$ cat src/rtl/wb_burst_master_pkg.sv
// Shared types and constants for the Wishbone burst master and its write FIFO.
package wb_burst_master_pkg;

    localparam int DW_DEF   = 32;
    localparam int AW_DEF   = 26;
    localparam int MAXB_DEF = 16;
    localparam int TMO_DEF  = 255;

    localparam logic [2:0] CTI_CLASSIC = 3'b000;
    localparam logic [2:0] CTI_INCR    = 3'b010;
    localparam logic [2:0] CTI_EOB     = 3'b111;

    typedef enum logic [1:0] {
        IDLE      = 2'd0,
        WAIT_DATA = 2'd1,
        BURST     = 2'd2,
        FINISH    = 2'd3
    } state_t;

    // Cycle type for beat index `beat` of a burst of len+1 beats.
    function automatic logic [2:0] beat_cti(input logic [3:0] beat, input logic [3:0] len);
        logic [2:0] cti;
        if (len == 4'd0) begin
            cti = CTI_CLASSIC;
        end else if (beat == len) begin
            cti = CTI_EOB;
        end else begin
            cti = CTI_INCR;
        end
        return cti;
    endfunction

endpackage

$ cat src/rtl/wb_burst_master_wr_fifo.sv
// Synchronous write-data FIFO; exposes head and the word behind it so the
// master can register the next beat's data on the same edge as the pop.
module wb_wr_fifo
    import wb_burst_master_pkg::*;
#(
    parameter int DW    = DW_DEF,
    parameter int DEPTH = MAXB_DEF
) (
    input  logic                       clk,
    input  logic                       rst_n,
    input  logic                       push,
    input  logic [DW-1:0]              wdata,
    input  logic                       pop,
    input  logic                       flush,
    output logic [DW-1:0]              head,
    output logic [DW-1:0]              head_next,
    output logic                       full,
    output logic [$clog2(DEPTH+1)-1:0] count
);
    // DEPTH is a power of two so the pointers wrap naturally.
    localparam int PW = $clog2(DEPTH);
    localparam int CW = $clog2(DEPTH + 1);

    logic [DW-1:0] mem_r [DEPTH];
    logic [PW-1:0] wr_ptr_r;
    logic [PW-1:0] rd_ptr_r;
    logic [CW-1:0] count_r;
    logic          push_ok_s;
    logic          pop_ok_s;

    assign full      = (count_r == CW'(DEPTH));
    assign count     = count_r;
    assign push_ok_s = push && !full;
    assign pop_ok_s  = pop && (count_r != {CW{1'b0}});
    assign head      = mem_r[rd_ptr_r];
    assign head_next = mem_r[rd_ptr_r + PW'(1'b1)];

    // Storage array; entries are only meaningful while counted.
    always_ff @(posedge clk) begin
        if (push_ok_s) begin
            mem_r[wr_ptr_r] <= wdata;
        end
    end

    // Pointers and occupancy; flush discards everything.
    always_ff @(posedge clk or negedge rst_n) begin
        if (!rst_n) begin
            wr_ptr_r <= {PW{1'b0}};
            rd_ptr_r <= {PW{1'b0}};
            count_r  <= {CW{1'b0}};
        end else if (flush) begin
            wr_ptr_r <= {PW{1'b0}};
            rd_ptr_r <= {PW{1'b0}};
            count_r  <= {CW{1'b0}};
        end else begin
            if (push_ok_s) begin
                wr_ptr_r <= wr_ptr_r + PW'(1'b1);
            end
            if (pop_ok_s) begin
                rd_ptr_r <= rd_ptr_r + PW'(1'b1);
            end
            case ({push_ok_s, pop_ok_s})
                2'b10:   count_r <= count_r + CW'(1'b1);
                2'b01:   count_r <= count_r - CW'(1'b1);
                default: count_r <= count_r;
            endcase
        end
    end

endmodule

$ cat src/rtl/wb_burst_master.sv
// Wishbone incrementing-burst master: takes one command at a time, runs up to
// 16 beats, buffers write data in a FIFO and aborts on ack timeout.
module wb_burst_master
    import wb_burst_master_pkg::*;
#(
    parameter int DW   = DW_DEF,
    parameter int AW   = AW_DEF,
    parameter int MAXB = MAXB_DEF,
    parameter int TMO  = TMO_DEF
) (
    input  logic            wb_clk_i,
    input  logic            wb_rst_i,
    input  logic            sdr_init_done,
    input  logic            cmd_valid,
    output logic            cmd_ready,
    input  logic            cmd_we,
    input  logic [AW-1:0]   cmd_addr,
    input  logic [3:0]      cmd_len,
    input  logic [DW/8-1:0] cmd_sel,
    input  logic            wdat_valid,
    output logic            wdat_ready,
    input  logic [DW-1:0]   wdat,
    output logic            rdat_valid,
    output logic [DW-1:0]   rdat,
    output logic            done,
    output logic            err,
    output logic            wb_cyc_o,
    output logic            wb_stb_o,
    output logic            wb_we_o,
    output logic [AW-1:0]   wb_addr_o,
    output logic [DW-1:0]   wb_dat_o,
    output logic [DW/8-1:0] wb_sel_o,
    output logic [2:0]      wb_cti_o,
    input  logic            wb_ack_i,
    input  logic [DW-1:0]   wb_dat_i
);
    localparam int TW = $clog2(TMO + 1);
    localparam int CW = $clog2(MAXB + 1);
    localparam int SW = DW / 8;

    state_t          state_r, state_s;
    logic [3:0]      len_r, len_s, beat_r, beat_s;
    logic            we_r, we_s;
    logic [SW-1:0]   sel_r, sel_s;
    logic [AW-3:0]   base_r, base_s;
    logic [TW-1:0]   tmo_r, tmo_s;
    logic            cyc_r, cyc_s, wb_we_r, wb_we_s;
    logic [AW-1:0]   wb_addr_r, wb_addr_s;
    logic [DW-1:0]   wb_dat_r, wb_dat_s, rdat_r, rdat_s;
    logic [SW-1:0]   wb_sel_r, wb_sel_s;
    logic [2:0]      wb_cti_r, wb_cti_s;
    logic            rdat_valid_r, rdat_valid_s, done_r, done_s, err_r, err_s;
    logic            cmd_ready_r, cmd_ready_s;
    logic            pop_s, flush_s, fifo_full_s;
    logic [DW-1:0]   fifo_head_s, fifo_head_next_s;
    logic [CW-1:0]   fifo_count_s;
    logic            unused_addr_s;

    assign unused_addr_s = ^cmd_addr[1:0];

    wb_wr_fifo #(.DW(DW), .DEPTH(MAXB)) u_wr_fifo (
        .clk       (wb_clk_i),
        .rst_n     (wb_rst_i),
        .push      (wdat_valid),
        .wdata     (wdat),
        .pop       (pop_s),
        .flush     (flush_s),
        .head      (fifo_head_s),
        .head_next (fifo_head_next_s),
        .full      (fifo_full_s),
        .count     (fifo_count_s)
    );

    assign wdat_ready = !fifo_full_s;
    assign cmd_ready  = cmd_ready_r;
    assign wb_cyc_o   = cyc_r;
    assign wb_stb_o   = cyc_r;
    assign wb_we_o    = wb_we_r;
    assign wb_addr_o  = wb_addr_r;
    assign wb_dat_o   = wb_dat_r;
    assign wb_sel_o   = wb_sel_r;
    assign wb_cti_o   = wb_cti_r;
    assign rdat       = rdat_r;
    assign rdat_valid = rdat_valid_r;
    assign done       = done_r;
    assign err        = err_r;

    // Next-state and next values of every registered output.
    always_comb begin
        state_s      = state_r;
        len_s        = len_r;
        we_s         = we_r;
        sel_s        = sel_r;
        base_s       = base_r;
        beat_s       = beat_r;
        tmo_s        = tmo_r;
        cyc_s        = cyc_r;
        wb_we_s      = wb_we_r;
        wb_addr_s    = wb_addr_r;
        wb_dat_s     = wb_dat_r;
        wb_sel_s     = wb_sel_r;
        wb_cti_s     = wb_cti_r;
        rdat_s       = rdat_r;
        rdat_valid_s = 1'b0;
        done_s       = 1'b0;
        err_s        = 1'b0;
        pop_s        = 1'b0;
        flush_s      = 1'b0;
        case (state_r)
            IDLE: begin
                if (cmd_valid && cmd_ready_r) begin
                    len_s  = cmd_len;
                    we_s   = cmd_we;
                    sel_s  = cmd_sel;
                    base_s = cmd_addr[AW-1:2];
                    if (!cmd_we || (fifo_count_s >= (CW'(cmd_len) + CW'(1'b1)))) begin
                        state_s = BURST;
                    end else begin
                        state_s = WAIT_DATA;
                    end
                end else begin
                    state_s = IDLE;
                end
            end
            WAIT_DATA: begin
                if (fifo_count_s >= (CW'(len_r) + CW'(1'b1))) begin
                    state_s = BURST;
                end else begin
                    state_s = WAIT_DATA;
                end
            end
            BURST: begin
                if (!cyc_r) begin
                    cyc_s     = 1'b1;
                    beat_s    = 4'd0;
                    tmo_s     = {TW{1'b0}};
                    wb_we_s   = we_r;
                    wb_sel_s  = sel_r;
                    wb_addr_s = {base_r, 2'b00};
                    wb_dat_s  = fifo_head_s;
                    wb_cti_s  = beat_cti(4'd0, len_r);
                end else if (wb_ack_i) begin
                    tmo_s = {TW{1'b0}};
                    if (we_r) begin
                        pop_s = 1'b1;
                    end else begin
                        rdat_s       = wb_dat_i;
                        rdat_valid_s = 1'b1;
                    end
                    if (beat_r == len_r) begin
                        cyc_s   = 1'b0;
                        done_s  = 1'b1;
                        state_s = FINISH;
                    end else begin
                        beat_s    = beat_r + 4'd1;
                        wb_addr_s = wb_addr_r + AW'(3'd4);
                        wb_dat_s  = fifo_head_next_s;
                        wb_cti_s  = beat_cti(beat_r + 4'd1, len_r);
                    end
                end else if (tmo_r == TW'(TMO)) begin
                    // Abort: leftover write data belongs to the dead burst.
                    cyc_s   = 1'b0;
                    flush_s = 1'b1;
                    err_s   = 1'b1;
                    tmo_s   = {TW{1'b0}};
                    state_s = IDLE;
                end else begin
                    tmo_s = tmo_r + TW'(1'b1);
                end
            end
            FINISH: begin
                state_s = IDLE;
            end
            default: begin
                state_s = IDLE;
                cyc_s   = 1'b0;
            end
        endcase
        cmd_ready_s = (state_s == IDLE) && sdr_init_done;
    end

    // FSM state and registered outputs.
    always_ff @(posedge wb_clk_i or negedge wb_rst_i) begin
        if (!wb_rst_i) begin
            state_r      <= IDLE;
            len_r        <= 4'd0;
            we_r         <= 1'b0;
            sel_r        <= {SW{1'b0}};
            base_r       <= {(AW-2){1'b0}};
            beat_r       <= 4'd0;
            tmo_r        <= {TW{1'b0}};
            cyc_r        <= 1'b0;
            wb_we_r      <= 1'b0;
            wb_addr_r    <= {AW{1'b0}};
            wb_dat_r     <= {DW{1'b0}};
            wb_sel_r     <= {SW{1'b0}};
            wb_cti_r     <= CTI_CLASSIC;
            rdat_r       <= {DW{1'b0}};
            rdat_valid_r <= 1'b0;
            done_r       <= 1'b0;
            err_r        <= 1'b0;
            cmd_ready_r  <= 1'b0;
        end else begin
            state_r      <= state_s;
            len_r        <= len_s;
            we_r         <= we_s;
            sel_r        <= sel_s;
            base_r       <= base_s;
            beat_r       <= beat_s;
            tmo_r        <= tmo_s;
            cyc_r        <= cyc_s;
            wb_we_r      <= wb_we_s;
            wb_addr_r    <= wb_addr_s;
            wb_dat_r     <= wb_dat_s;
            wb_sel_r     <= wb_sel_s;
            wb_cti_r     <= wb_cti_s;
            rdat_r       <= rdat_s;
            rdat_valid_r <= rdat_valid_s;
            done_r       <= done_s;
            err_r        <= err_s;
            cmd_ready_r  <= cmd_ready_s;
        end
    end

endmodule

$ cat config.mk
export PLATFORM = asap7
export DESIGN_NAME = wb_burst_master
export DESIGN_NICKNAME = d
export VERILOG_FILES = /design/src/rtl/wb_burst_master_pkg.sv /design/src/rtl/wb_burst_master_wr_fifo.sv /design/src/rtl/wb_burst_master.sv
export SDC_FILE = /design/constraint.sdc
export NUM_CORES = 1
export LEC_CHECK = 0
export ABC_AREA = 1
export BUFFER_PORTS_ARGS = -buffer_cell BUFx2_ASAP7_75t_R
export CAP_MARGIN = 20
export CORE_MARGIN = 0.75
export CORE_UTILIZATION = 25
export CORNER = WC
export CTS_CLUSTER_SIZE = 40
export DETAILED_ROUTE_END_ITERATION = 7
export PLACE_DENSITY = 0.54
export REMOVE_ABC_BUFFERS = 1
export SLEW_MARGIN = 10
export SYNTH_ARGS = -nofsm -noshare
export SYNTH_HDL_FRONTEND = slang
export SYNTH_SLANG_ARGS = --single-unit
$ cat constraint.sdc
# times in ps, capacitances in fF
create_clock -name wb_clk_i -period 1193 [get_ports wb_clk_i]
set_input_delay 119.3 -clock wb_clk_i [delete_from_list [all_inputs] [get_ports wb_clk_i]]
set_output_delay 119.3 -clock wb_clk_i [all_outputs]
set_load 1 [all_outputs]
Word-level counts from Yosys, hierarchy flattened
Memories as Yosys holds them, arrays and structs flattened.
Cells that the tools add are included.
{ "totals": {"ff_bits": 163, "ramBits": 512, "inputBits": 105, "out_inout_bits": 105, "word_cells": 118, "n_memories": 1} }
{ "memory_table": {"columns": ["memory", "depth", "word_bits", "rd", "rd_clocked_by_memory_dff", "write_ports", "line", "rtl"], "rows": [
  ["u_wr_fifo.mem_r", 16, 32, 2, 0, 1, "wb_burst_master_wr_fifo.sv:24", "logic [DW-1:0] mem_r [DEPTH];"]
]} }
{ "classes": {"n_addsub": 9, "magnitude_cmp": 2, "n_eq_ne": 11, "n_mux": 54, "bitwise": 2, "reduce_logical": 18} }
{ "ops": {"columns": ["operator", "n"], "rows": [
  ["$mux W32", 3],
  ["$mux W26", 3],
  ["$mux W4", 7],
  ["$add A26 B3 Y26 const B", 1],
  ["$mux W8", 3],
  ["$mux W1", 22],
  ["$mux W2", 8],
  ["$mux W3", 5],
  ["$add A4 B1 Y4 const B", 3],
  ["$add A4 B1 Y5 const B", 2],
  ["$ge A5 B5 Y1", 2],
  ["$pmux W5 S2", 1],
  ["$add A8 B1 Y8 const B", 1],
  ["$eq A4 B4 Y1", 2],
  ["$eq A8 B8 Y1 const B", 1],
  ["$pmux W2 S4", 1],
  ["$eq A2 B2 Y1 const B", 3],
  ["$add A5 B1 Y5 const B", 1],
  ["$eq A5 B5 Y1 const B", 1],
  ["$mux W5", 1],
  ["$reduce_bool A5 Y1", 1],
  ["$sub A5 B1 Y5 const B", 1],
  ["$eq A2 B1 Y1 const B", 2],
  ["$logic_and A1 B1 Y1", 4],
  ["other kinds (11)", 17]
]} }

Depth between registers and ports, before layout
Gate-level depths: netlist (run 1).
{ "depth": {"ltp_word": 8, "mapped_depth": 13, "ltp_nobuf": 12} }

By module
A second synthesis (run 1) with hierarchy kept.
{ "hier_totals": {"hier_cells": 4619, "area_unflattened_um2": 564.115} }
{ "modules_own_cells": {"columns": ["mod", "instances", "cells_each", "area_each_um2", "seq_area_each_um2"], "rows": [
  ["wb_wr_fifo", 1, 3775, 448.597, 154.227],
  ["wb_burst_master", 1, 844, 115.517, 55.725]
]} }

Worst setup path before layout (run 1)
No wires, ideal clock.
{ "synth_path": {"path_type": "flip-flop to flip-flop", "from": "reg u_wr_fifo.count_r[1] (netlist: u_wr_fifo.count[1])", "to": "reg u_wr_fifo.count_r[4] (netlist: u_wr_fifo.count[4])", "setup_ps": 36.4, "arrival_ps": 542.9, "t_required_ps": 1156.6, "path_slack_ps": 613.8, "path_stages_with_launch": 13, "n_path_buf": 0, "synth_period_minus_slack_ps": 579.2, "cell_sequence": "DFFASRHQNx1 NAND2x1 NOR2x2 AOI21x1 INVx3 NAND2x1 FAx1 INVx1 NAND2x1 NAND2x1 NAND3x1 AND2x2 NOR2x1"} }
{ "synth_between": {"elab_chain_len": 6, "elab_cells_between_ends": 12, "cone_classes": "2 x add/sub; 3 x eq/ne; 2 x mux; 5 x reduce/logical"} }
{ "synth_lines": {"columns": ["element", "line", "rtl"], "rows": [
  ["from (decl)", "wb_burst_master_wr_fifo.sv:27", "logic [CW-1:0] count_r;"],
  ["from (signal assigned)", "wb_burst_master_wr_fifo.sv:50", "count_r <= {CW{1'b0}};"],
  ["from (signal assigned)", "wb_burst_master_wr_fifo.sv:54", "count_r <= {CW{1'b0}};"],
  ["from (signal assigned)", "wb_burst_master_wr_fifo.sv:63", "2'b10: count_r <= count_r + CW'(1'b1);"],
  ["$eq A5 B5 Y1", "wb_burst_master_wr_fifo.sv:31", "assign full = (count_r == CW'(DEPTH));"],
  ["$logic_not A1 Y1", "wb_burst_master_wr_fifo.sv:33", "assign push_ok_s = push && !full;"],
  ["$logic_and A1 B1 Y1", "wb_burst_master_wr_fifo.sv:33", null],
  ["$eq A2 B1 Y1 or $eq A2 B2 Y1 (tied branches)", "wb_burst_master_wr_fifo.sv:62", "case ({push_ok_s, pop_ok_s})"],
  ["$pmux W5 S2", "wb_burst_master_wr_fifo.sv:62", null],
  ["$mux W5", "wb_burst_master_wr_fifo.sv:51", "end else if (flush) begin"]
]} }
Parallel ways exist; a longest one is shown, timed or not.
A chain may end at the register's enable or synchronous reset.

Worst setup path after layout (run 1)
{ "layout_path": {"from": "reg u_wr_fifo.rd_ptr_r[0]", "to": "reg wb_dat_r[14] (netlist: wb_dat_o[14])"} }
{ "layout_between": {"elab_chain_len": 5} }
{ "layout_lines": {"columns": ["element", "line", "rtl"], "rows": [
  ["from (decl)", "wb_burst_master_wr_fifo.sv:26", "logic [PW-1:0] rd_ptr_r;"],
  ["from (signal assigned)", "wb_burst_master_wr_fifo.sv:49", "rd_ptr_r <= {PW{1'b0}};"],
  ["from (signal assigned)", "wb_burst_master_wr_fifo.sv:53", "rd_ptr_r <= {PW{1'b0}};"],
  ["from (signal assigned)", "wb_burst_master_wr_fifo.sv:60", "rd_ptr_r <= rd_ptr_r + PW'(1'b1);"],
  ["$add A4 B1 Y4", "wb_burst_master_wr_fifo.sv:36", "assign head_next = mem_r[rd_ptr_r + PW'(1'b1)];"],
  ["$mem_v2 Z16 W32 *", null, null],
  ["$mux W32", "wb_burst_master.sv:150", "if (beat_r == len_r) begin"],
  ["$mux W32", "wb_burst_master.sv:142", "end else if (wb_ack_i) begin"],
  ["$mux W32 *", "wb_burst_master.sv:133", "if (!cyc_r) begin"],
  ["to (signal assigned)", "wb_burst_master.sv:195", "wb_dat_r <= {DW{1'b0}};"],
  ["to (signal assigned)", "wb_burst_master.sv:214", "wb_dat_r <= wb_dat_s;"],
  ["to (decl)", "wb_burst_master.sv:49", "logic [DW-1:0] wb_dat_r, wb_dat_s, rdat_r, rdat_s;"]
]} }
Every way passes the cells marked *; elsewhere a longest branch is shown, timed or not. The select of a mux whose other input is x is not followed.

==> results of run 1 <==
final cells by class:
cell class | instances | area share
clock buffer | 60 | 0.0350
clock inverter | 18 | 0.00492
inverter | 267 | 0.0208
sequential | 672 | 0.363
multi-input combinational | 2944 | 0.504
tie | 162 | 0.0123
tap | 431 | 0.0217
timing repair buffer | 273 | 0.0383
worst reg2reg max path, stage by stage (launching register included):
cell	delay [ps]
DFFASRHQNx1	164
INVx4	135
BUFx5	140
BUFx5	159
OA21x2	71
OAI21x1	17
AO21x1	39
AOI21x1	22
NOR2x1	30
OAI21x1	21
metrics by stage:
stage	hold WS (ps)	total power, mW	cells
global placement	96.6	3.26	4749
global route	10.3	3.92	4827
floorplan	91.1	3.23	4045
finish	19.0	3.77	4827
CTS	3.31	3.78	4827
detailed placement	97.5	3.27	4749
per-layer routing:
metal	track usage	wire length, um	vias up
M7	0	0	-
M6	0	0	0
M5	0.0136	365	0
M4	0.0152	1270	131
M3	0.137	6470	1888
M2	0.187	6300	22100
M1	-	-	14400
worst max-delay path by stage:
| stage | startpoint | to | slack (ps) | depth (start not counted) |
|---|---|---|---|---|
| after detailed placement | u_wr_fifo.rd_ptr_r[0] | wb_dat_o[10] | 382 | 9 |
| final | u_wr_fifo.rd_ptr_r[0] | wb_dat_o[14] | 360 | 9 |
| after global placement | u_wr_fifo.rd_ptr_r[0] | wb_dat_o[14] | 384 | 9 |
| after floorplan | u_wr_fifo.rd_ptr_r[1] | wb_dat_o[25] | -3351 | 8 |
| after global routing | u_wr_fifo.rd_ptr_r[0] | wb_dat_o[10] | 349 | 9 |
| after CTS | u_wr_fifo.rd_ptr_r[0] | wb_dat_o[10] | 373 | 9 |
registers in the layout, indices dropped and copies added, names as in the netlist, 2 cells and up:
| name | cells |
|---|---|
| beat_r | 4 |
| wb_dat_o | 32 |
| tmo_r | 8 |
| u_wr_fifo.count | 5 |
| sel_r | 4 |
| u_wr_fifo.rd_ptr_r | 4 |
| u_wr_fifo.wr_ptr_r | 4 |
| wb_addr_o | 24 |
| rdat | 32 |
| base_r | 24 |
| len_r | 4 |
| u_wr_fifo.mem_r | 512 |
| state_r | 2 |
| wb_cti_o | 2 |
| wb_sel_o | 4 |
power groups by stage:
stage / Clock (mW) / Sequential [mW] / Combinational (mW)
after floorplan: 0 / 1.30 / 1.93
after global placement: 0 / 1.28 / 1.99
after detailed placement: 0 / 1.28 / 1.99
after CTS: 0.514 / 1.26 / 2.00
after global routing: 0.532 / 1.28 / 2.11
final: 0.508 / 1.26 / 2.00
cell usage after synthesis (all sizes together), types with 2 or more instances:
cell type / instances / area (um^2)
AND2: 48 / 4.20
AND3: 38 / 3.32
AND4: 2 / 0.204
AO21: 972 / 85.0
AO22: 84 / 11.0
AO32: 10 / 1.17
AOI21: 164 / 19.1
AOI211: 16 / 2.80
AOI22: 63 / 9.19
BUF: 369 / 31.2
DFFASRHQN: 160 / 60.7
DFFHQN: 512 / 149
FA: 2 / 0.408
INV: 267 / 11.7
MAJ: 2 / 0.262
NAND2: 211 / 18.6
NAND3: 19 / 3.05
NOR2: 778 / 69.1
NOR3: 5 / 0.802
OA21: 92 / 9.39
OA211: 46 / 5.37
OA22: 15 / 2.19
OAI21: 256 / 29.9
OAI22: 64 / 9.33
OR2: 2 / 0.175
OR3: 25 / 2.19
OR4: 3 / 0.306
XNOR2: 3 / 0.481
XOR2: 22 / 3.53
cell families after synthesis:
| logic type | Yosys count | share of synthesized area |
|---|---|---|
| compound gates | 1783 | 0.339 |
| xor+xnor | 25 | 0.00737 |
| fa+ha+maj | 4 | 0.00123 |
| buf+inv | 636 | 0.0789 |
| flops | 672 | 0.386 |
| other cells | 2 | 0.000161 |
| simple gates | 1132 | 0.187 |
==> results.md, run 1 <==
* Max_cap viols at 0
* CP Max Fanout at 76
* Sequential share of power at 0.335
* GP Congestion at 0.537
* Crit path kind: reg -> reg
* Worst path top cell family by delay: buffers and inverters
* IO buf count at 205
* Cell area after layout at 578 um^2
* NetSw at 1.52 mW
* Largest net degree at the start of global routing at 92
* Setup Fix Bufs, Post-CTS at 0
* Number of iterations in the first detailed-routing pass at 4
* Clk sinks at 672
* CORE AREA at 0.00217 mm^2
* Post-CTS Resized at 0
* RSZ-0062 raised after global routing: false
* R2r setup slk at 360 ps
* Clock network power share at 0.135
* Post-DRT Antenna Nets at 0
* Grt ovf at 0
* Post-layout worst setup margin at 360 ps
* CTS H-tree depth at 2
* Via count at 38.5k
* Number of core rows at 172
* IO Count at 210
* Nets at 4469
* DRT iter0 DRCs at 810
* Multi-input logic area at 291 um^2
* Crit path buf inv count at 3
* Die width at 48.2 um
* DIE HEIGHT at 48.2 um
* Max-slew headroom at 0.167
* Final TNS setup at 0 ps
* CTS tree: done
* VDD IR max at 2.70 mV
* DRC violations left at 0
* Setup violators final at 0
* Pint at 2.24 mW
* Vias in the first global route at 33.4k
* Post-synthesis sequential area ratio at 0.386
* DP HPWL at 8240 um
* Pleak at 5720 nW
* Fin. Hold Viols at 0
* Async SR Flop Fraction at 0.238
* FF+latch count, synth at 672
* Most frequent cells in the layout: 972 x AO21x1, 761 x NOR2x1, 512 x DFFHQNx1
* Critical Path End Type: flop
* Longest Clk Path Bufs at 3
* Avg Cell Area, Syn at 0.128 um^2
* Tcrit/Tclk final at 0.698
* Switching share of power at 0.404
* CP required at 1277 ps
* Synth-to-Final Area Change at 6.23%
* Warnings from Yosys at 1
* Min Tclk post-route at 833 ps
* CP max-delay cell: DFFASRHQNx1
* CP peak stage delay at 164 ps
* CP arrival at 917 ps
* Status: completed
* Most common cell after layout, fill and taps aside: AO21x1
* FF-to-FF End: wb_dat_o[14]
* R2r startpoint: u_wr_fifo.rd_ptr_r[0]
* Place WS at 382 ps
* CTS buffer count at 42
* Core Util, Final at 0.267
* Clock skew at 13.6 ps
* Max Fclk at 1200 MHz
* Layout cell share with drive strength beyond 1 at 0.139
* Post-CTS Hold Buffers at 0
* First-pass GRT wire length at 20800 um
* Slew @ Worst Pin at 266 ps
* # fillers at 9287
* Avg Vias per Cell at 7.99
* Total GRT Usage at 0.0723
* Final max-slew violation count at 0
* Synth cell types at 42
* Root Buffer Master: BUFx16f
* Later-pin clock latency in the skew report at 125 ps
* Die Area at 0.00232 mm^2
* Cell Chain, Critical Path: INVx4 -> BUFx5 -> BUFx5 -> OA21x2 -> OAI21x1 -> AO21x1 -> AOI21x1 -> NOR2x1 -> OAI21x1
* Placed Area at 555 um^2
* Comb power frac at 0.530
* Routed wire per std cell at 2.98 um
* Power per cell area at 6520 mW/mm^2
* Starting density of the core at 0.251
* Sequential Area at 210 um^2
* Crit path launch type: flop
* Diode count at 0
* Worst-path clk slew at 21 ps
* Hold Crit Class: in -> async
* Synth Instances at 4254
* R2R depth at 9
* Mapped cell area at 544 um^2
* Main synth FF type: DFFHQNx1
* WL final at 14400 um
Power figures use the tool's default switching activity.
==> run 2, diff against run 1 <==
--- a/config.mk
+++ b/config.mk
@@ -13,7 +13,7 @@
 export CORNER = WC
 export CTS_CLUSTER_SIZE = 40
 export DETAILED_ROUTE_END_ITERATION = 7
-export PLACE_DENSITY = 0.54
+export PLACE_DENSITY = 0.55
 export REMOVE_ABC_BUFFERS = 1
 export SLEW_MARGIN = 10
 export SYNTH_ARGS = -nofsm -noshare
==> constraint.sdc (replaced) <==
# times in ps, capacitances in fF
create_clock -name wb_clk_i -period 700 [get_ports wb_clk_i]
set_input_delay 70 -clock wb_clk_i [delete_from_list [all_inputs] [get_ports wb_clk_i]]
set_output_delay 70 -clock wb_clk_i [all_outputs]
set_load 1 [all_outputs]
==> run 2 against run 1 <==
Effect of this change: first-iteration DRC count is 5.6% lower; cell area is 2.5% higher; maximum frequency is 32% higher; largest cell class unchanged; count of clock-buffer cells in the layout is 7 higher; sequential power is 71% higher; via count is 1.7% higher; global-route usage hardly changed; critical path depth stayed put.
==> results.md, run 2 (synthesis gave the netlist of run 1 again) <==
* Status: completed
* Longest Clk Path Bufs at 3 (unchanged)
* Post-DRT Antenna Nets at 0 (unchanged)
* Wl on M2 at 6080 um (-3.5%)
* Max-slew headroom at 0.151 (-0.0163)
* Number of iterations in the first detailed-routing pass at 4 (unchanged)
* DP HPWL at 8480 um (+2.9%)
* CTS tree: done
* Clock network power share at 0.137 (+0.002)
* Cell Chain, Critical Path: INVx4 -> NAND2x1 -> BUFx6f -> NAND2x1 -> OA21x2 -> OAI21x1 -> OAI21x1 -> OAI21x1 -> OAI21x1
* M3 wire length at 6660 um (+3.0%)
* Clock skew at 13.4 ps (-0.230 ps)
* VDD IR max at 8.71 mV (+220%)
* Layout cell share with drive strength beyond 1 at 0.173 (+0.0335)
* Routed wire per std cell at 2.89 um (-3.2%)
* Slew @ Worst Pin at 272 ps (+5.21 ps)
* Final max-slew violation count at 0 (unchanged)
* CTS buffer count at 42 (unchanged)
* Final TNS setup at 0 ps (unchanged)
* Max reg flops at 512 (unchanged)
* Die Area at 0.00232 mm^2 (unchanged)
* Min Tclk post-route at 630 ps (-203 ps)
* Hold Crit Class: in -> reg
* Pint at 3.86 mW (+72%)
* Starting density of the core at 0.251 (unchanged)
* Later-pin clock latency in the skew report at 128 ps (+3 ps)
* Crit path launch type: flop
* GP Congestion at 0.539 (+0.45%)
* DRT iter0 DRCs at 765 (-5.6%)
* Post-CTS Hold Buffers at 144 (+144)
* Critical Path End Type: flop
* Worst-path clk slew at 22 ps (about the same)
* Setup violators final at 0 (unchanged)
* Power per cell area at 10900 mW/mm^2 (+67%)
* Grt ovf at 0 (unchanged)
* Via count at 39.2k (+1.7%)
* IO buf count at 205 (unchanged)
* Most used cell, CP: OAI21x1
* WL final at 14500 um (+0.35%)
* NetSw at 2.60 mW (+70%)
* Max_cap viols at 0 (unchanged)
* Avg Vias per Cell at 7.83 (-1.9%)
* CP Max Fanout at 31 (-59%)
* Crit path kind: reg -> reg
* Pleak at 6000 nW (+4.9%)
* First-pass GRT wire length at 21100 um (+1.1%)
* Switching share of power at 0.401 (-0.00226)
* Vias in the first global route at 34.4k (+3.0%)
* Diode count at 0 (unchanged)
* Setup Fix Bufs, Post-CTS at 0 (unchanged)
* IO Count at 210 (unchanged)
* Max Fclk at 1590 MHz (+32%)
* Fin. Hold Viols at 0 (unchanged)
* CP max-delay cell: DFFASRHQNx1
* Nets at 4648 (+4.0%)
* DIE HEIGHT at 48.2 um (unchanged)
* Hold Path Stages at 3
* Largest Register: u_wr_fifo.mem_r
* Most common cell after layout, fill and taps aside: AO21x1
* DRC violations left at 0 (unchanged)
* Most frequent cells in the layout: 972 x AO21x1, 761 x NOR2x1, 512 x DFFHQNx1
* Worst Hold Slack at 9.05 ps (-9.97 ps)
* Root Buffer Master: BUFx16f
* RSZ-0062 raised after global routing: false
* Largest net degree at the start of global routing at 85 (-7.6%)
* R2R depth at 9 (unchanged)
* CP arrival at 713 ps (-204 ps)
* Clk sinks at 672 (unchanged)
* CTS H-tree depth at 2 (unchanged)
* # fillers at 9360 (+0.79%)
* Synth-to-Final Area Change at 8.91%
* Number of core rows at 172 (unchanged)
* Tcrit/Tclk final at 0.900 (+0.201)
* CP peak stage delay at 141 ps (-23 ps)
* WL M4 at 1390 um (+9.4%)
* Sequential share of power at 0.332 (-0.003)
* Die width at 48.2 um (unchanged)
* CP required at 783 ps (-494 ps)
* CORE AREA at 0.00217 mm^2 (unchanged)
* Total GRT Usage at 0.0727 (+0.000386)
* Comb power frac at 0.531 (about the same)
-- run 2: cell count changes in the layout (fill, tap and decap cells not counted), moves of 3 or more --
cell    delta
BUFx2    +151
BUFx10     +3
BUFx5     -16
INVx3      -4
BUFx8      +3
BUFx6f    +25
BUFx4f     +4
BUFx3     +16
-- run 2: final cells by class --
cell class	count	area, um^2	share of cell area
timing repair buffer	452	36.6	0.0618
clock buffer	67	21.6	0.0364
multi-input combinational	2944	291	0.491
tap	431	12.6	0.0212
tie	162	7.09	0.0120
sequential	672	210	0.354
clock inverter	10	1.68	0.00283
inverter	267	12.0	0.0203
-- run 2: power groups by stage --
stage	logic [mW]	clock network [mW]	registers, mW
after floorplan	2.77	0	2.20
after global placement	3.40	0	2.17
after detailed placement	3.41	0	2.17
after CTS	3.44	0.895	2.15
after global routing	3.61	0.925	2.18
final	3.43	0.884	2.15
-- run 2: metal layers --
layer / GRT usage / vias to the layer above / part of all wire
M4: 0.0161 / 154 / 0.096
M1: - / 14800 / -
M3: 0.142 / 2137 / 0.46
M2: 0.183 / 22200 / 0.42
M7: 0 / - / 0
M5: 0.0125 / 0 / 0.023
M6: 0 / 0 / 0
-- run 2: metrics by stage --
step                power (mW)  utilization  setup slack, ps  instance area, um^2  instances
global placement          5.58        0.258             78.8                  559       4784
global route              6.72        0.274             46.3                  593       5005
detailed placement        5.59        0.258             74.2                  559       4784
CTS                       6.48        0.274             68.0                  593       5005
floorplan                 4.97            -            -3844                  520       4045
finish                    6.47        0.274             70.2                  593       5005
-- run 2: critical path: cells and delay by family, from the launching register on --
kind                   cells  cell delay [ps]
AO/OA/AOI/OAI              5              161
buffers and inverters      2              121
flip-flops                 1              141
AND/OR/NAND/NOR            2              159
-- run 2: path summary, 6_finish.rpt --
check / start / endpoint / slack, ps
max: u_wr_fifo.rd_ptr_r[0] / wb_dat_o[27] / 70
min: cmd_addr[5] / base_r[3] / 9
max reg2reg: u_wr_fifo.rd_ptr_r[0] / wb_dat_o[27] / 70
min reg2reg: beat_r[1] / beat_r[1] / 96
max in group asynchronous: wb_rst_i / wb_dat_o[15] / 596
min in group asynchronous: wb_rst_i / rdat_valid / 12
==> run 3, diff against run 2 <==
--- a/config.mk
+++ b/config.mk
@@ -8,12 +8,14 @@
 export ABC_AREA = 1
 export BUFFER_PORTS_ARGS = -buffer_cell BUFx2_ASAP7_75t_R
 export CAP_MARGIN = 20
+export CELL_PAD_IN_SITES_DETAIL_PLACEMENT = 2
+export CELL_PAD_IN_SITES_GLOBAL_PLACEMENT = 2
 export CORE_MARGIN = 0.75
 export CORE_UTILIZATION = 25
 export CORNER = WC
 export CTS_CLUSTER_SIZE = 40
 export DETAILED_ROUTE_END_ITERATION = 7
-export PLACE_DENSITY = 0.55
+export PLACE_DENSITY = 0.69
 export REMOVE_ABC_BUFFERS = 1
 export SLEW_MARGIN = 10
 export SYNTH_ARGS = -nofsm -noshare
==> run 3 against run 2 <==
Effect of this change: register-to-register slack lost 18 ps; critical path type unchanged; largest power group unchanged; sequential cell count is the same; count of clock-buffer cells in the layout shrank 2; sequential share of layout area shrank 0.070 points; first-iteration DRC count shrank 13%; largest cell class unchanged; critical endpoint is now wb_dat_o[13].
==> results.md, run 3 (synthesis gave the netlist of run 1 again) <==
* Nets at 4656 (+0.17%)
* Worst-path clk slew at 21 ps (about the same)
* Critical Path End Type: flop
* Clock skew at 14.5 ps (+1.14 ps)
* Diode count at 0 (unchanged)
* WL final at 16000 um (+11%)
* Avg Vias per Cell at 8.01 (+2.3%)
* Crit path launch type: flop
* Hold Crit Class: in -> async
* Max-slew headroom at 0.0278 (-0.123)
* Worst Hold Slack at 13.4 ps (+4.32 ps)
* Crit path kind: reg -> reg
* Root Buffer Master: BUFx16f
* CP required at 785 ps (about the same)
* RSZ-0062 raised after global routing: false
* CTS tree: done
* DP HPWL at 9600 um (+13%)
* Number of core rows at 172 (unchanged)
* Clk sinks at 672 (unchanged)
* Starting density of the core at 0.251 (unchanged)
* IO Count at 210 (unchanged)
* Cell area after layout at 594 um^2 (+0.20%)
* Setup Fix Bufs, Post-CTS at 0 (unchanged)
* DIE HEIGHT at 48.2 um (unchanged)
* Die Area at 0.00232 mm^2 (unchanged)
* Synth-to-Final Area Change at 9.13%
* Total power at 6.55 mW (+1.3%)
* Max reg flops at 512 (unchanged)
* Vias in the first global route at 37.6k (+9.4%)
* CTS H-tree depth at 2 (unchanged)
* Number of iterations in the first detailed-routing pass at 4 (unchanged)
* Max_cap viols at 0 (unchanged)
* Power per cell area at 11000 mW/mm^2 (+1.1%)
* Later-pin clock latency in the skew report at 126 ps (-2 ps)
* Largest Register: u_wr_fifo.mem_r
* Most frequent cells in the layout: 972 x AO21x1, 761 x NOR2x1, 512 x DFFHQNx1
* Most common cell after layout, fill and taps aside: AO21x1
* Fin. Hold Viols at 0 (unchanged)
* CTS buffer count at 43 (+2.4%)
* CORE AREA at 0.00217 mm^2 (unchanged)
* # fillers at 11.1k (+19%)
* Via count at 40.2k (+2.5%)
* DRT iter0 DRCs at 662 (-13%)
* First-pass GRT wire length at 23300 um (+11%)
* Grt ovf at 0 (unchanged)
* GP Congestion at 0.539 (about the same)
* Layout cell share with drive strength beyond 1 at 0.174 (+0.00162)
* Tcrit/Tclk final at 0.925 (+0.0255)
* Min Tclk post-route at 648 ps (+17.8 ps)
* VDD IR max at 4.40 mV (-49%)
* Max Fclk at 1540 MHz (-2.8%)
* Setup violators final at 0 (unchanged)
* Final max-slew violation count at 0 (unchanged)
* IO buf count at 205 (unchanged)
* Routed wire per std cell at 3.19 um (+10%)
* Place WS at 62.8 ps (-11.5 ps)
* Largest net degree at the start of global routing at 83 (-2.4%)
* Die width at 48.2 um (unchanged)
* Placed Area at 559 um^2 (about the same)
* Pleak at 6020 nW (+0.32%)
* DRC violations left at 0 (unchanged)
* CP Max Fanout at 29 (-6.5%)
* Status: completed
* Post-layout worst setup margin at 52.4 ps (-17.8 ps)
* Post-DRT Antenna Nets at 0 (unchanged)
* Core Util, Final at 0.274 (+0.000545)
* Slew @ Worst Pin at 311 ps (+39.4 ps)
* CP arrival at 732 ps (+19 ps)
* Longest Clk Path Bufs at 3 (unchanged)
* Total GRT Usage at 0.0807 (+0.00800)
[run 3: cell count changes in the layout (fill, tap and decap cells not counted), sizes merged]
cell  previous run  this run
INV            274       278
BUF            519       524
[run 3: final cells by class]
type / instances / area, um^2 / area share
Clock buffer: 65 / 22.2 / 0.0373
Clock inverter: 14 / 2.00 / 0.00336
Inverter: 267 / 12.0 / 0.0202
Multi-Input combinational cell: 2944 / 291 / 0.490
Sequential cell: 672 / 210 / 0.353
Tap cell: 431 / 12.6 / 0.0212
Tie cell: 162 / 7.09 / 0.0119
Timing Repair Buffer: 459 / 36.9 / 0.0621
[run 3: layer usage]
metal,routed length [um],GRT usage
M7,0,0
M6,0,0
M5,271,0.0106
M4,1040,0.0137
M3,7620,0.165
M2,7060,0.202
[run 3: path summary, 6_finish.rpt]
kind,slack [ps],from,cells past startpoint,endpoint
max,52,u_wr_fifo.rd_ptr_r[1],9,wb_dat_o[13]
min,13,wb_rst_i,3,wb_addr_o[24]
max reg2reg,52,u_wr_fifo.rd_ptr_r[1],9,wb_dat_o[13]
min reg2reg,97,beat_r[3],1,beat_r[3]
max in group asynchronous,590,wb_rst_i,3,wb_dat_o[21]
min in group wb_clk_i,15,cmd_len[2],3,len_r[2]
[run 3: through the flow]
step,TNS (ps),cells
6_report,0,5014
3_5_place_dp,0,4793
3_3_place_gp,0,4793
4_1_cts,0,5014
2_1_floorplan,-149539,4045
5_1_grt,0,5014
[run 3: repair_timing]
item | in CTS | in global routing
hold buffers | 142 | 0
setup endpoints to repair | 0 | 0
hold endpoints to repair | 165 | 0
[run 3: worst max-delay path, cell delays in order, from the launching register on]
cell,delay (ps)
DFFASRHQNx1,149
NOR2x1,59
BUFx2,79
NOR2x1,35
BUFx3,102
AND3x1,70
OAI21x1,18
AOI21x1,28
OAI21x1,23
NAND2x1,29
[run 3: power breakdown]
group | internal, mW | total [mW] | switching [mW]
sequential | 1.73 | 2.16 | 0.429
clock | 0.564 | 0.913 | 0.348
combinational | 1.60 | 3.48 | 1.88
total | 3.89 | 6.55 | 2.65
